==> config.mk <==
export PLATFORM = ihp-sg13g2
export DESIGN_NAME = cfg_host_uart
export DESIGN_NICKNAME = d
export VERILOG_FILES = /design/src/rtl/cfg_uart_pkg.sv /design/src/rtl/UART.sv /design/src/rtl/cfg_host_uart.sv
export SDC_FILE = /design/constraint.sdc
export NUM_CORES = 1
export LEC_CHECK = 0
export BUFFER_PORTS_ARGS = -buffer_cell sg13g2_buf_2
export CAP_MARGIN = 20
export CORE_MARGIN = 25
export CORE_UTILIZATION = 31
export DETAILED_ROUTE_END_ITERATION = 8
export MAX_ROUTING_LAYER = Metal4
export SLEW_MARGIN = 25
export SYNTH_ARGS = -nofsm -noshare
export SYNTH_HDL_FRONTEND = slang
export SYNTH_SLANG_ARGS = --single-unit
==> constraint.sdc <==
create_clock -name clk -period 2.45 [get_ports clk]
set_input_delay 0.245 -clock clk [delete_from_list [all_inputs] [get_ports clk]]
set_output_delay 0.245 -clock clk [all_outputs]
set_load 0.005 [all_outputs]
==> src/rtl/cfg_uart_pkg.sv <==
// Shared definitions for the 3-byte configuration UART link.
// Used by both the host-side initiator and the device-side receiver.
package cfg_uart_pkg;

    localparam int          CMD_BYTES       = 3;
    localparam int          RSP_BYTES       = 2;
    localparam int          TO_CNT_W        = 22;
    localparam logic [21:0] TIMEOUT_CYC_DEF = 22'd2_000_000;

    typedef enum logic [2:0] {
        IDLE    = 3'd0,
        TX_MSB  = 3'd1,
        TX_B2   = 3'd2,
        TX_LSB  = 3'd3,
        WAIT_R1 = 3'd4,
        WAIT_R2 = 3'd5,
        RSP_RDY = 3'd6
    } cfg_state_e;

    // Byte idx of a command word, counted from the MSB (idx 0 goes out first).
    function automatic logic [7:0] cmd_byte(input logic [8*CMD_BYTES-1:0] c,
                                            input logic [1:0]             idx);
        logic [7:0] b;
        case (idx)
            2'd0:    b = c[23:16];
            2'd1:    b = c[15:8];
            default: b = c[7:0];
        endcase
        return b;
    endfunction

endpackage

==> src/rtl/UART.sv <==
// 8N1 UART transceiver. tx_done stays high from end of stop bit until the next trmt;
// rdy stays high until clr_rdy. rx_data is valid while rdy is high.
module UART #(
    parameter int BAUD_DIV = 434
) (
    input  logic       clk,
    input  logic       rst_n,
    input  logic [7:0] tx_data,
    input  logic       trmt,
    output logic       tx_done,
    output logic [7:0] rx_data,
    output logic       rdy,
    input  logic       clr_rdy,
    output logic       TX,
    input  logic       RX
);

    localparam logic [15:0] BAUD_RELOAD = 16'(BAUD_DIV - 1);
    localparam logic [15:0] BAUD_HALF   = 16'(BAUD_DIV / 2 - 1);

    logic [8:0]  tx_shft_q, tx_shft_d;
    logic [15:0] tx_baud_q, tx_baud_d;
    logic [3:0]  tx_bits_q, tx_bits_d;
    logic        tx_busy_q, tx_busy_d;
    logic        tx_done_q, tx_done_d;

    logic        rx_sync1_q, rx_sync2_q, rx_prev_q;
    logic [7:0]  rx_shft_q, rx_shft_d;
    logic [15:0] rx_baud_q, rx_baud_d;
    logic [3:0]  rx_bits_q, rx_bits_d;
    logic        rx_busy_q, rx_busy_d;
    logic        rdy_q, rdy_d;

    always_comb begin
        tx_shft_d = tx_shft_q;
        tx_baud_d = tx_baud_q;
        tx_bits_d = tx_bits_q;
        tx_busy_d = tx_busy_q;
        tx_done_d = tx_done_q;
        if (trmt) begin
            tx_shft_d = {tx_data, 1'b0};
            tx_baud_d = BAUD_RELOAD;
            tx_bits_d = 4'd0;
            tx_busy_d = 1'b1;
            tx_done_d = 1'b0;
        end else if (tx_busy_q) begin
            if (tx_baud_q == 16'd0) begin
                // ones shift in behind the data, so the last period is the stop bit
                tx_shft_d = {1'b1, tx_shft_q[8:1]};
                tx_baud_d = BAUD_RELOAD;
                tx_bits_d = tx_bits_q + 4'd1;
                if (tx_bits_q == 4'd9) begin
                    tx_busy_d = 1'b0;
                    tx_done_d = 1'b1;
                end
            end else begin
                tx_baud_d = tx_baud_q - 16'd1;
            end
        end
    end

    always_comb begin
        rx_shft_d = rx_shft_q;
        rx_baud_d = rx_baud_q;
        rx_bits_d = rx_bits_q;
        rx_busy_d = rx_busy_q;
        rdy_d     = clr_rdy ? 1'b0 : rdy_q;
        if (!rx_busy_q) begin
            if (rx_prev_q && !rx_sync2_q) begin
                rx_busy_d = 1'b1;
                rx_baud_d = BAUD_HALF;
                rx_bits_d = 4'd0;
            end
        end else if (rx_baud_q == 16'd0) begin
            rx_baud_d = BAUD_RELOAD;
            rx_bits_d = rx_bits_q + 4'd1;
            if (rx_bits_q == 4'd0) begin
                // start bit no longer low at mid-bit: glitch, drop it
                if (rx_sync2_q) rx_busy_d = 1'b0;
            end else begin
                rx_shft_d = {rx_sync2_q, rx_shft_q[7:1]};
                if (rx_bits_q == 4'd8) begin
                    rx_busy_d = 1'b0;
                    rdy_d     = 1'b1;
                end
            end
        end else begin
            rx_baud_d = rx_baud_q - 16'd1;
        end
    end

    always_ff @(posedge clk or negedge rst_n) begin
        if (!rst_n) begin
            tx_shft_q  <= 9'h1FF;
            tx_baud_q  <= 16'd0;
            tx_bits_q  <= 4'd0;
            tx_busy_q  <= 1'b0;
            tx_done_q  <= 1'b0;
            rx_sync1_q <= 1'b1;
            rx_sync2_q <= 1'b1;
            rx_prev_q  <= 1'b1;
            rx_shft_q  <= 8'h00;
            rx_baud_q  <= 16'd0;
            rx_bits_q  <= 4'd0;
            rx_busy_q  <= 1'b0;
            rdy_q      <= 1'b0;
        end else begin
            tx_shft_q  <= tx_shft_d;
            tx_baud_q  <= tx_baud_d;
            tx_bits_q  <= tx_bits_d;
            tx_busy_q  <= tx_busy_d;
            tx_done_q  <= tx_done_d;
            rx_sync1_q <= RX;
            rx_sync2_q <= rx_sync1_q;
            rx_prev_q  <= rx_sync2_q;
            rx_shft_q  <= rx_shft_d;
            rx_baud_q  <= rx_baud_d;
            rx_bits_q  <= rx_bits_d;
            rx_busy_q  <= rx_busy_d;
            rdy_q      <= rdy_d;
        end
    end

    assign TX      = tx_shft_q[0];
    assign tx_done = tx_done_q;
    assign rx_data = rx_shft_q;
    assign rdy     = rdy_q;

endmodule

==> src/rtl/cfg_host_uart.sv <==
// Host-side initiator: sends a 24-bit command MSB first, collects a 16-bit response.
//   state   | meaning
//   IDLE    | waiting for snd_cmd
//   TX_MSB  | cmd[23:16] on the wire
//   TX_B2   | cmd[15:8] on the wire
//   TX_LSB  | cmd[7:0] on the wire
//   WAIT_R1 | waiting for response high byte, timeout running
//   WAIT_R2 | waiting for response low byte, timeout running
//   RSP_RDY | resp valid until acknowledged or a new command
module cfg_host_uart
    import cfg_uart_pkg::*;
#(
    parameter logic [21:0] TIMEOUT_CYC = TIMEOUT_CYC_DEF,
    parameter int          BAUD_DIV    = 434
) (
    input  logic                     clk,
    input  logic                     rst_n,
    input  logic                     snd_cmd,
    input  logic [8*CMD_BYTES-1:0]   cmd,
    input  logic                     clr_resp_rdy,
    input  logic                     RX,
    output logic                     TX,
    output logic                     busy,
    output logic                     resp_rdy,
    output logic [8*RSP_BYTES-1:0]   resp,
    output logic                     timeout
);

    localparam logic [TO_CNT_W-1:0] TO_LAST = TIMEOUT_CYC - 22'd1;

    cfg_state_e             state_q, state_d;
    logic [8*CMD_BYTES-1:0] cmd_q, cmd_d;
    logic [7:0]             resp_hi_q, resp_hi_d;
    logic [8*RSP_BYTES-1:0] resp_q, resp_d;
    logic                   resp_rdy_q, resp_rdy_d;
    logic                   busy_q, busy_d;
    logic                   timeout_q, timeout_d;
    logic [TO_CNT_W-1:0]    to_cnt_q, to_cnt_d;

    logic [7:0] tx_data;
    logic       trmt;
    logic       tx_done;
    logic [7:0] rx_data;
    logic       rdy;
    logic       clr_rdy;

    UART #(
        .BAUD_DIV(BAUD_DIV)
    ) u_uart (
        .clk    (clk),
        .rst_n  (rst_n),
        .tx_data(tx_data),
        .trmt   (trmt),
        .tx_done(tx_done),
        .rx_data(rx_data),
        .rdy    (rdy),
        .clr_rdy(clr_rdy),
        .TX     (TX),
        .RX     (RX)
    );

    always_comb begin
        state_d    = state_q;
        cmd_d      = cmd_q;
        resp_hi_d  = resp_hi_q;
        resp_d     = resp_q;
        resp_rdy_d = resp_rdy_q;
        busy_d     = busy_q;
        timeout_d  = timeout_q;
        to_cnt_d   = to_cnt_q;
        trmt       = 1'b0;
        clr_rdy    = 1'b0;
        tx_data    = cmd_byte(cmd_q, 2'd0);

        case (state_q)
            IDLE, RSP_RDY: begin
                clr_rdy = rdy;
                if (snd_cmd) begin
                    // first byte comes straight from cmd; cmd_q is not loaded yet
                    cmd_d      = cmd;
                    tx_data    = cmd_byte(cmd, 2'd0);
                    trmt       = 1'b1;
                    timeout_d  = 1'b0;
                    resp_rdy_d = 1'b0;
                    busy_d     = 1'b1;
                    state_d    = TX_MSB;
                end else if ((state_q == RSP_RDY) && clr_resp_rdy) begin
                    resp_rdy_d = 1'b0;
                    state_d    = IDLE;
                end
            end
            TX_MSB: begin
                clr_rdy = rdy;
                tx_data = cmd_byte(cmd_q, 2'd1);
                if (tx_done) begin
                    trmt    = 1'b1;
                    state_d = TX_B2;
                end
            end
            TX_B2: begin
                clr_rdy = rdy;
                tx_data = cmd_byte(cmd_q, 2'd2);
                if (tx_done) begin
                    trmt    = 1'b1;
                    state_d = TX_LSB;
                end
            end
            TX_LSB: begin
                clr_rdy = rdy;
                if (tx_done) begin
                    to_cnt_d = '0;
                    state_d  = WAIT_R1;
                end
            end
            WAIT_R1, WAIT_R2: begin
                to_cnt_d = (to_cnt_q == '1) ? to_cnt_q : to_cnt_q + 22'd1;
                // a byte arriving on the last allowed cycle still counts
                if (rdy) begin
                    clr_rdy = 1'b1;
                    if (state_q == WAIT_R1) begin
                        resp_hi_d = rx_data;
                        state_d   = WAIT_R2;
                    end else begin
                        resp_d     = {resp_hi_q, rx_data};
                        resp_rdy_d = 1'b1;
                        busy_d     = 1'b0;
                        state_d    = RSP_RDY;
                    end
                end else if (to_cnt_q == TO_LAST) begin
                    clr_rdy   = 1'b1;
                    timeout_d = 1'b1;
                    busy_d    = 1'b0;
                    state_d   = IDLE;
                end
            end
            default: begin
                state_d = IDLE;
            end
        endcase
    end

    always_ff @(posedge clk or negedge rst_n) begin
        if (!rst_n) begin
            state_q    <= IDLE;
            cmd_q      <= '0;
            resp_hi_q  <= 8'h00;
            resp_q     <= '0;
            resp_rdy_q <= 1'b0;
            busy_q     <= 1'b0;
            timeout_q  <= 1'b0;
            to_cnt_q   <= '0;
        end else begin
            state_q    <= state_d;
            cmd_q      <= cmd_d;
            resp_hi_q  <= resp_hi_d;
            resp_q     <= resp_d;
            resp_rdy_q <= resp_rdy_d;
            busy_q     <= busy_d;
            timeout_q  <= timeout_d;
            to_cnt_q   <= to_cnt_d;
        end
    end

    assign busy     = busy_q;
    assign resp_rdy = resp_rdy_q;
    assign resp     = resp_q;
    assign timeout  = timeout_q;

endmodule

==> results of run 1 <==
[final timing paths]
check	depth (start not counted)	startpoint	to
max	7	state_q[1]$_DFFE_PN0P_	u_uart.tx_shft_q[5]$_DFFE_PN1P_
min	2	cmd[7]	cmd_q[7]$_DFFE_PN0P_
max reg2reg	7	state_q[1]$_DFFE_PN0P_	u_uart.tx_shft_q[5]$_DFFE_PN1P_
min reg2reg	0	u_uart.rx_sync1_q$_DFF_PN1_	u_uart.rx_sync2_q$_DFF_PN1_
max in group asynchronous	4	rst_n	resp[4]$_DFFE_PN0P_
min in group asynchronous	1	rst_n	u_uart.rx_baud_q[7]$_DFFE_PN0P_
[placed cells by master, fill, tap and decap left out, types with 33 or more instances in the layout]
master / count
mux2_1: 68
buf_1: 51
buf_2: 49
a21oi_1: 38
and2_1: 33
dfrbpq_1: 133
buf_8: 33
nor2_1: 34
o21ai_1: 62
nand2_1: 44
[final cells by class]
cell class,count,area (µm²),share of cell area [%]
timing repair buffer,101,831,6.00
inverter,25,136,0.983
multi-input combinational,444,4820,34.9
clock buffer,49,1500,10.9
clock inverter,5,27.2,0.197
sequential,133,6520,47.1
[registers in the layout (all words and copies together), names as in the netlist, 4 cells and up]
register / count
u_uart.tx_baud_q: 16
cmd_q: 17
u_uart.tx_shft_q: 9
resp_hi_q: 8
to_cnt_q: 22
resp: 16
u_uart.tx_bits_q: 4
u_uart.rx_data: 8
u_uart.rx_baud_q: 16
u_uart.rx_bits_q: 4
[timing repair]
item	4_1_cts	5_1_grt
hold buffers	1	0
resized for setup	0	0
hold endpoints to repair	1	0
[power groups by stage]
stage	combinational, W	sequential (W)	clock (W)
detailed placement	0.000907	0.00368	0
floorplan	0.000732	0.00362	0
CTS	0.000918	0.00366	0.00274
finish	0.000908	0.00366	0.00272
global route	0.00103	0.00369	0.00284
global placement	0.000899	0.00368	0
[routing by layer]
metal,track usage [%],up-vias
Metal5,-,-
Metal4,0,0
Metal3,7.22,49
Metal2,11.1,2187
Metal1,-,2595
[stage by stage]
step	util (%)	setup WS (ns)	area (µm²)	power, W
6_report	36.7	0.812	13800	0.00729
5_1_grt	36.7	0.627	13800	0.00757
4_1_cts	36.7	0.815	13800	0.00732
3_5_place_dp	32.6	0.829	12300	0.00459
3_3_place_gp	32.6	0.849	12300	0.00458
2_1_floorplan	-	1.13	11900	0.00436
[logic make-up after synthesis]
group / after synthesis
buf+inv: 72
xor+xnor: 8
simple gates: 247
mux: 68
flops: 133
compound gates: 121
==> results.py, run 1 <==
metrics = {
    "timing": {
        "rsz0062_at_grt": "no",
        "timing.fmax_mhz": 611,
        "finClkSkew_ns": 0.00938,
        "finalCriticalPeriod_ns": 1.64,
        "hold_slack_ns": 0.0722,
        "worst_pin_slew_ns": 0.500,
        "final_max_slew_viol_count": 0,
        "slew-limit-headroom_pct": 80.1,
        "finalCritPeriodShare_pct": 66.8,
        "drv_fanout": 1,
        "setup_tns_ns": 0,
        "setup_viol": 0,
        "hold_viol": 0,
    },
    "global_routing": {
        "grt_pass1_wl_mm": 32.3,
        "grt_pass1_vias": 5080,
        "grt_usage_pct": 6.19,
        "antenna_found_initial": 0,
        "grt_overflow": 0,
        "grt_max_degree": 17,
    },
    "cells_and_area": {
        "fillers": 2337,
        "diodes": 0,
        "nets": 783,
        "instances_no_fill": 757,
        "drive_gt1_share_pct": 13.9,
        "synthToLayoutAreaGrowth_pct": 16.2,
    },
    "routing": {
        "remaining_drc_errors": 0,
        "wl_metal2_mm": 10.7,
        "first_pass_iters": 4,
        "route.final.wire_length_mm": 19.9,
        "vias_per_cell": 6.38,
        "dr.first_iter.drc_count": 221,
        "vias": 4831,
        "wl_metal4_um": 227,
        "wl_per_cell_um": 26.3,
        "postRouteAntennaNets": 0,
        "dr_wl_metal3_mm": 9.01,
        "top_layer": "Metal4",
    },
    "critical_path": {
        "worst_path_most_repeated_cell": "buf_1",
        "crit_arrival_ns": 1.88,
        "cp_top_family": "buffers and inverters",
        "cp_max_fo": 7,
        "worst_setup_path_start_kind": "flip-flop",
        "path_buf_inv": 3,
        "cp_slowest_stage_delay_ns": 0.29,
        "crit_type": "flip-flop to flip-flop",
        "critPathCaptureType": "flip-flop",
        "crit_path_cell_trace": "buf_1 -> nand2_1 -> a21oi_1 -> buf_1 -> buf_1 -> a221oi_1 -> mux2_1",
        "slowest_stage": "a21oi_1",
        "r2r_slack_ns": 0.81,
        "worstPathRequired_ns": 2.69,
    },
    "logic_synthesis": {
        "yosysTopAreaCell": "dfrbpq_1",
        "yosysMostFrequentCell": "dfrbpq_1",
        "synth_mux_area_share_pct": 10.4,
        "synth_comb_area_leader": "simple AND/OR/NAND/NOR gates",
        "netlist_top_cells_area": "dfrbpq_1 55%, mux2_1 10%, o21ai_1 4.7%, a21oi_1 2.9%, nand2_1 2.7%",
        "netlist_area_mm2": 0.0119,
        "synthSimpleGateAreaFrac_pct": 19.4,
        "synth-xor-area-share_pct": 0.975,
        "syn_nets": 678,
        "yosysWarnings": 1,
        "ys_ff_latch": 133,
        "syn_avg_cell_area_um2": 18.4,
        "seq_area_frac_synth_pct": 54.7,
        "synth_cells": 649,
        "synth_ff_type": "dfrbpq_1",
        "ys_top_cells_by_count": "133 x dfrbpq_1, 68 x mux2_1, 62 x o21ai_1, 44 x nand2_1, 38 x a21oi_1",
        "synth_top_area_share_pct": 54.7,
        "synth_compound_area_share_pct": 9.81,
        "synth_cell_type_count": 32,
    },
    "status": {
        "outcome": "finished, violations left",
        "violations": "max-fanout violations",
    },
    "place": {
        "dp.cells": 702,
        "gp_congestion": 0.618,
        "portBuffers": 48,
        "place_hpwl_mm": 14.8,
    },
    "pwr": {
        "p_per_area_mw_per_mm2": 527,
        "power_leakage_nw": 1580,
        "p_int_w": 0.00588,
        "ir_drop_uv": 8550,
        "power.switching_w": 0.00141,
        "pwr-share-comb_pct": 12.5,
        "seq_power_share_pct": 50.2,
        "p_clk_share_pct": 37.3,
        "p_sw_share_pct": 19.3,
    },
    "clocking": {
        "cts-root-buf": "buf_8",
        "postCtsSetupBuffers": 0,
        "numCtsBuffers": 49,
        "cts_sinks": 133,
        "cts.clk_slew.worst_paths_ns": 0.03,
        "clk_latency_ns": 0.37,
        "cts_tree": "done",
        "cts_max_level": 5,
        "cts_max_path_buffers": 3,
    },
    "worst_hold_path": {
        "worstHoldPathType": "primary input to flip-flop",
    },
    "flow_run": {
        "cap_violations": 0,
    },
    "floorplan": {
        "io_pins": 49,
        "fp-row-count": 51,
        "fp.dieW_um": 246,
        "well_tap_count": 0,
        "start_util_pct": 31.6,
        "coreArea_mm2": 0.0377,
        "dieArea_mm2": 0.0605,
        "die_h_um": 246,
    },
}
Power figures use the tool's default switching activity.
==> inputs of run 2 (changes only) <==
Settings changed: ABC_AREA set to 1.
Clock period 2.45 ns to 1.7 ns, I/O delays scaled along.
==> run 2 against run 1 <==
  * The run ends with max-fanout violations, negative setup slack unresolved
  * Critical endpoint is now u_uart.rx_data[3]$_DFFE_PN0P_
  * Global-route usage increased by 0.51 points
  * Maximum frequency decreased by 6.8%
  * Routed wire length increased by 10%
  * Via count is 15% higher
  * Non-clock buffer count up 128
  * First-iteration DRC count rose by 50%
  * Core utilization rose by 4.2 points
  * Die area shrank 0.74%
  * Largest cell class unchanged
  * Cell area increased by 11%
  * Clock skew up 0.0058 ns
  * Setup slack got worse by 0.87 ns
  * Synthesized area decreased by 0.93%
==> results.py, run 2 <==
metrics = {
    "floorplan": {
        "coreArea_mm2": 0.0375,
        "fp-row-count": 51,
        "die_h_um": 245,
        "start_util_pct": 31.5,
        "dieArea_mm2": 0.0601,
        "io_pins": 49,
        "well_tap_count": 0,
        "fp.dieW_um": 245,
    },
    "critical_path": {
        "crit_arrival_ns": 1.98,
        "endpoint": "u_uart.rx_data[3]$_DFFE_PN0P_",
        "cp_max_fo": 8,
        "setup.worst_path.start": "u_uart.rx_baud_q[0]$_DFFE_PN0P_",
        "worst_setup_path_start_kind": "flip-flop",
        "critPathCaptureType": "flip-flop",
        "slowest_stage": "dfrbpq_2",
        "r2r_start": "u_uart.rx_baud_q[0]$_DFFE_PN0P_",
        "crit_path_cell_trace": "nor3_2 -> nand3_1 -> nor2_2 -> nand2b_2 -> nor2_2 -> nand3_1 -> nor2_2 -> nand2b_2 -> nor2_2 -> nand3_1 -> buf_2 -> nor3_2 -> nand2_2 -> buf_8 -> o21ai_1",
        "cp_slowest_stage_delay_ns": 0.18,
        "worstPathRequired_ns": 1.93,
        "worst_path_most_repeated_cell": "nor2_2",
        "r2r_cells": 15,
        "reg2reg_to": "u_uart.rx_data[3]$_DFFE_PN0P_",
        "crit_type": "flip-flop to flip-flop",
        "r2r_slack_ns": -0.06,
    },
    "routing": {
        "postRouteAntennaNets": 0,
        "remaining_drc_errors": 0,
        "vias": 5574,
        "vias_per_cell": 5.73,
        "first_pass_iters": 4,
        "dr.first_iter.drc_count": 331,
        "route.final.wire_length_mm": 22.0,
        "wl_per_cell_um": 22.6,
    },
    "logic_synthesis": {
        "syn_avg_cell_area_um2": 16.6,
        "synth_cell_type_count": 30,
        "seq_area_frac_synth_pct": 56.5,
        "yosysWarnings": 1,
        "yosysTopAreaCell": "dfrbpq_1",
        "yosysMostFrequentCell": "nand2_1",
        "netlist_area_mm2": 0.0118,
        "netlist_top_cells_area": "dfrbpq_1 56%, nand2_1 9.5%, o21ai_1 4.3%, mux2_1 4.0%, inv_1 3.6%",
        "synth_top_area_share_pct": 56.5,
        "syn_nets": 742,
        "synth_cells": 713,
        "ys_ff_latch": 136,
        "synth_ff_type": "dfrbpq_1",
        "ys_top_cells_by_count": "154 x nand2_1, 136 x dfrbpq_1, 77 x inv_1, 56 x o21ai_1, 44 x a21oi_1",
    },
    "clocking": {
        "cts-root-buf": "buf_8",
        "clk_latency_ns": 0.37,
        "numCtsBuffers": 49,
        "cts_max_level": 5,
        "cts_max_path_buffers": 3,
        "cts_sinks": 136,
        "cts.clk_slew.worst_paths_ns": 0.03,
        "cts_tree": "done",
    },
    "timing": {
        "rsz0062_at_grt": "yes",
        "setup_viol": 18,
        "fin_ws_ns": -0.0572,
        "timing.fmax_mhz": 569,
        "setup_tns_ns": -0.501,
        "worst_pin_slew_ns": 0.269,
        "slew-limit-headroom_pct": 89.3,
        "final_max_slew_viol_count": 0,
        "finalCritPeriodShare_pct": 103,
        "hold_viol": 0,
        "hold_slack_ns": 0.00693,
        "drv_fanout": 1,
        "finalCriticalPeriod_ns": 1.76,
        "finClkSkew_ns": 0.0152,
    },
    "place": {
        "gp_congestion": 0.575,
        "place_hpwl_mm": 14.9,
        "dp.cells": 833,
        "portBuffers": 48,
    },
    "flow_run": {
        "cap_violations": 0,
    },
    "cells_and_area": {
        "fin_util_pct": 40.9,
        "multi_input_area_mm2": 0.00463,
        "fillers": 2250,
        "regArea_mm2": 0.00667,
        "final_common_cell": "buf_1",
        "nets": 995,
        "synthToLayoutAreaGrowth_pct": 30.0,
        "instances_no_fill": 973,
        "diodes": 0,
        "drive_gt1_share_pct": 20.6,
        "final_cell_mix": "144 x buf_1, 130 x dfrbpq_1, 125 x nand2_1",
        "top_register": "to_cnt_q",
        "top_regs": "to_cnt_q: 22 flops, cmd_q: 20 flops",
        "largest_reg_flops": 22,
    },
    "global_routing": {
        "grt_usage_pct": 6.70,
        "grt_max_degree": 17,
        "grt_pass1_vias": 5782,
        "grt_overflow": 0,
        "antenna_found_initial": 0,
        "grt_pass1_wl_mm": 35.7,
    },
    "status": {
        "violations": "max-fanout violations, negative setup slack",
        "outcome": "finished, violations left",
    },
    "pwr": {
        "power_leakage_nw": 1490,
        "p_per_area_mw_per_mm2": 748,
        "ir_drop_uv": 13400,
    },
    "worst_hold_path": {
        "worstHoldPathType": "primary input to flip-flop",
    },
}
## run 2: cells by family after synthesis
group                     after synthesis  synth area share (%)
xor gates and xnor gates               19                  2.34
and+or+nand+nor                       316                  22.7
DFF                                   136                  56.5
AOI/OAI and AO/OA                     111                  8.76
buffers and inverters                 105                  5.72
muxes                                  26                  4.00
## run 2: final cells by class
cell class	instances	share of cell area (%)
clock inverters	8	0.284
clock buffers	50	9.85
multi-input cells	472	30.2
inverters	78	2.79
flip-flops and latches	136	43.5
repair buffers	229	13.4
## run 2: timing repair
| item | CTS | global route |
|---|---|---|
| gates cloned | 0 | 0 |
| setup endpoints to repair | 38 | 84 |
| endpoints found under the hold margin | 10 | 1 |
| pin swaps | 16 | 31 |
| hold buffers | 10 | 1 |
| setup buffers | 78 | 15 |
| gates resized for setup | 17 | 60 |
## run 2: where the power goes
group          total (W)  internal (W)  switching (W)
clock network    0.00396       0.00280        0.00115
registers        0.00551       0.00525       0.000269
logic            0.00201      0.000946        0.00107
total             0.0115       0.00900        0.00249
## run 2: routing by layer
| layer | GRT usage [%] | up-vias | part of all wire (%) | wire (µm) |
|---|---|---|---|---|
| Metal5 | - | - | 0 | 0 |
| Metal4 | 0.312 | 0 | 2.8 | 613 |
| Metal3 | 7.26 | 105 | 41 | 8950 |
| Metal2 | 12.4 | 2484 | 57 | 12500 |
| Metal1 | - | 2985 | - | - |
## run 2: per-stage QoR
| step | worst slack (ns) | instance area, µm² | total power [W] |
|---|---|---|---|
| 6_report | -0.0572 | 15300 | 0.0115 |
| 3_3_place_gp | 0.00282 | 12700 | 0.00719 |
| 4_1_cts | -0.0459 | 15100 | 0.0113 |
| 2_1_floorplan | -0.00502 | 11800 | 0.00664 |
| 3_5_place_dp | -0.0807 | 12700 | 0.00722 |
| 5_1_grt | -0.242 | 15300 | 0.0120 |
## run 2: how the worst min path moves through the flow
| stage | startpoint | depth (start not counted) | slack (ns) | endpoint |
|---|---|---|---|---|
| after floorplan | u_uart.rx_sync1_q$_DFF_PN1_ | 0 | 0.18 | u_uart.rx_sync2_q$_DFF_PN1_ |
| after global placement | u_uart.rx_sync1_q$_DFF_PN1_ | 0 | 0.19 | u_uart.rx_sync2_q$_DFF_PN1_ |
| after detailed placement | u_uart.rx_sync1_q$_DFF_PN1_ | 0 | 0.18 | u_uart.rx_sync2_q$_DFF_PN1_ |
| after CTS | cmd[4] | 2 | 0.002 | cmd_q[4]$_DFFE_PN0P_ |
| after global routing | cmd[4] | 2 | 0.001 | cmd_q[4]$_DFFE_PN0P_ |
| final | cmd[14] | 2 | 0.007 | cmd_q[14]$_DFFE_PN0P_ |
## run 2: critical path: cells and delay by family, from the launching register on
kind / cells / cell delay (ns)
DFF: 1 / 0.18
and+or+nand+nor: 12 / 1.12
buffers and inverters: 2 / 0.20
AOI/OAI and AO/OA: 1 / 0.10
==> inputs of run 3 (changes only) <==
Settings changed: SYNTH_HIERARCHICAL set to 1.
==> run 3 against run 2 <==
  * The flow finishes with violations (max-fanout violations)
  * Via count shrank 5.8%
  * Global-route usage is 0.45 points lower
  * Sequential share of layout area up 1.8 points
  * Highest routed layer unchanged
==> results.py, run 3 <==
metrics = {
    "pwr": {
        "p_sw_share_pct": 21.9,
        "pwr-share-comb_pct": 17.2,
        "power_leakage_nw": 1520,
        "p_per_area_mw_per_mm2": 772,
        "power.switching_w": 0.00257,
        "p_total_w": 0.0117,
        "p_int_w": 0.00914,
        "ir_drop_uv": 15000,
        "seq_power_share_pct": 48.8,
        "p_clk_share_pct": 34.0,
    },
    "critical_path": {
        "crit_arrival_ns": 1.89,
        "r2r_start": "to_cnt_q[1]$_DFFE_PN0P_",
        "crit_type": "flip-flop to flip-flop",
        "worst_setup_path_start_kind": "flip-flop",
        "cp_max_fo": 5,
        "critPathCaptureType": "flip-flop",
        "r2r_slack_ns": 0.06,
        "setup.worst_path.start": "to_cnt_q[1]$_DFFE_PN0P_",
        "reg2reg_to": "to_cnt_q[17]$_DFFE_PN0P_",
        "cp_slowest_stage_delay_ns": 0.19,
        "r2r_cells": 13,
        "worstPathRequired_ns": 1.95,
        "slowest_stage": "dfrbpq_2",
        "crit_path_cell_trace": "nand2_2 -> nor3_2 -> nand4_1 -> nor3_2 -> nand4_1 -> nor3_2 -> nand3_1 -> nor3_2 -> nand3_1 -> nand2_2 -> buf_1 -> nand2_2 -> nand2_2",
    },
    "place": {
        "gp_congestion": 0.582,
        "place_ws_ns": 0.0245,
        "portBuffers": 48,
        "place_hpwl_mm": 15.1,
    },
    "timing": {
        "finClkSkew_ns": 0.0145,
        "finalCriticalPeriod_ns": 1.64,
        "hold_slack_ns": 0.0181,
        "final_max_slew_viol_count": 0,
        "drv_fanout": 1,
        "rsz0062_at_grt": "yes",
        "slew-limit-headroom_pct": 87.1,
        "worst_pin_slew_ns": 0.323,
        "finalCritPeriodShare_pct": 96.2,
        "fin_ws_ns": 0.0640,
        "hold_viol": 0,
        "setup_viol": 0,
        "timing.fmax_mhz": 611,
    },
    "routing": {
        "route.final.wire_length_mm": 20.8,
        "postRouteAntennaNets": 0,
        "first_pass_iters": 7,
        "dr_wl_metal3_mm": 8.77,
        "wl_metal2_mm": 11.8,
        "dr.first_iter.drc_count": 229,
        "vias_per_cell": 5.57,
        "vias": 5251,
        "wl_per_cell_um": 22.1,
        "remaining_drc_errors": 0,
        "wl_metal4_um": 266,
    },
    "floorplan": {
        "io_pins": 49,
        "dieArea_mm2": 0.0613,
        "start_util_pct": 31.9,
        "coreArea_mm2": 0.0379,
        "fp-row-count": 51,
        "well_tap_count": 0,
        "fp.dieW_um": 248,
        "die_h_um": 248,
    },
    "global_routing": {
        "grt_pass1_vias": 5512,
        "grt_max_degree": 17,
        "metal2_usage_pct": 11.3,
        "grt_overflow": 0,
        "gr-max-usage-layer": "Metal2",
        "use_metal3_pct": 7.18,
        "use_metal4_pct": 0,
        "antenna_found_initial": 0,
        "grt_pass1_wl_mm": 33.1,
        "grt_usage_pct": 6.25,
    },
    "cells_and_area": {
        "nets": 962,
        "final_common_cell": "dfrbpq_1",
        "drive_gt1_share_pct": 21.0,
        "final_cell_mix": "134 x dfrbpq_1, 108 x nand2_1, 100 x inv_1",
        "multi_input_area_mm2": 0.00457,
        "fin_util_pct": 40.0,
        "largest_reg_flops": 24,
        "synthToLayoutAreaGrowth_pct": 25.4,
        "top_register": "cmd_q",
        "diodes": 0,
        "regArea_mm2": 0.00687,
        "top_regs": "cmd_q: 24 flops, to_cnt_q: 22 flops",
        "fillers": 2318,
    },
    "clocking": {
        "cts_max_level": 5,
        "cts.clk_slew.worst_paths_ns": 0.02,
        "cts_tree": "done",
        "numCtsBuffers": 49,
        "cts-root-buf": "buf_8",
        "clk_latency_ns": 0.37,
        "cts_sinks": 140,
        "cts_max_path_buffers": 3,
    },
    "logic_synthesis": {
        "netlist_area_mm2": 0.0121,
        "ys_ff_latch": 140,
        "syn_avg_cell_area_um2": 16.5,
        "yosysMostFrequentCell": "dfrbpq_1",
        "syn_nets": 762,
        "ys_top_cells_by_count": "140 x dfrbpq_1, 123 x nand2_1, 95 x inv_1, 59 x o21ai_1, 57 x nor2_1",
        "netlist_top_cells_area": "dfrbpq_1 57%, nand2_1 7.4%, o21ai_1 4.4%, inv_1 4.3%, nand2_2 4.0%",
        "yosysTopAreaCell": "dfrbpq_1",
        "synth_cells": 733,
        "synth_cell_type_count": 29,
        "synth_top_area_share_pct": 56.6,
        "seq_area_frac_synth_pct": 56.6,
        "synth_ff_type": "dfrbpq_1",
        "yosysWarnings": 4,
    },
    "worst_hold_path": {
        "worstHoldPathType": "primary input to flip-flop",
        "whs_path_depth": 3,
        "holdPathEnd": "cmd_q[17]$_DFFE_PN0P_",
        "hp-start": "cmd[17]",
    },
    "status": {
        "violations": "max-fanout violations",
        "outcome": "finished, violations left",
    },
    "flow_run": {
        "cap_violations": 0,
    },
}
==> run 3: changes by cell type after synthesis, sizes merged, moves of 9 or more <==
| cell | change |
|---|---|
| nand4 | -14 |
| nand3 | +15 |
| nand2 | +9 |
| inv | +17 |
| nor2 | +11 |
| a21oi | -18 |
==> run 3: worst max-delay path by stage <==
stage | to | slack [ns] | depth (start not counted)
6_report | to_cnt_q[17]$_DFFE_PN0P_ | 0.06 | 13
3_3_place_gp | to_cnt_q[11]$_DFFE_PN0P_ | 0.06 | 13
2_1_floorplan | to_cnt_q[15]$_DFFE_PN0P_ | -0.02 | 13
4_1_cts | to_cnt_q[2]$_DFFE_PN0P_ | 0.02 | 13
5_1_grt | to_cnt_q[2]$_DFFE_PN0P_ | -0.18 | 13
3_5_place_dp | to_cnt_q[2]$_DFFE_PN0P_ | 0.02 | 13
==> run 3: logic make-up (layout without fill, tap and decap cells) <==
group / count (synthesis) / in the layout / share of synthesized area [%]
and+or+nand+nor: 338 / 338 / 24.1
DFF: 140 / 140 / 56.6
buffers and inverters: 118 / 328 / 6.28
AOI/OAI and AO/OA: 102 / 102 / 8.06
muxes: 24 / 24 / 3.60
xor gates and xnor gates: 11 / 11 / 1.32
==> run 3: power by group through the flow <==
stage | Combinational [W] | Clock (W) | Sequential (W)
after floorplan | 0.00142 | 0 | 0.00568
after global placement | 0.00188 | 0 | 0.00575
after detailed placement | 0.00191 | 0 | 0.00576
after CTS | 0.00196 | 0.00404 | 0.00573
after global routing | 0.00225 | 0.00421 | 0.00578
final | 0.00201 | 0.00398 | 0.00572
==> run 3: what timing repair did <==
| action | in CTS | in global routing |
|---|---|---|
| setup buffers | 0 | 27 |
| hold endpoints to repair | 22 | 0 |
| hold buffers | 22 | 0 |
| setup endpoints to repair | 0 | 65 |
| resized for setup | 0 | 32 |
==> run 3: layout make-up <==
cell class,instances,share of cell area [%]
sequential,140,45.2
clock buffer,49,9.91
inverter,95,3.49
timing repair buffer,172,10.9
clock inverter,12,0.430
multi-input combinational,475,30.1
==> run 3: per-layer routing <==
metal	vias up	part of all wire [%]
Metal4	0	1.3
Metal5	-	0
Metal1	2911	-
Metal3	34	42
Metal2	2306	57
==> run 3: through the flow <==
step	cells	instance area, µm²	setup TNS [ns]
final	943	15200	0
after global routing	943	15200	-3.56
after CTS	923	14900	0
after detailed placement	840	13000	0
after global placement	840	13000	0
after floorplan	733	12100	-0.293
==> run 3: critical path, delay by kind of cell, from the launching register on <==
| family | cells | cell delay (ns) |
|---|---|---|
| buffers and inverters | 1 | 0.11 |
| flip-flops | 1 | 0.19 |
| AND/OR/NAND/NOR | 12 | 1.24 |
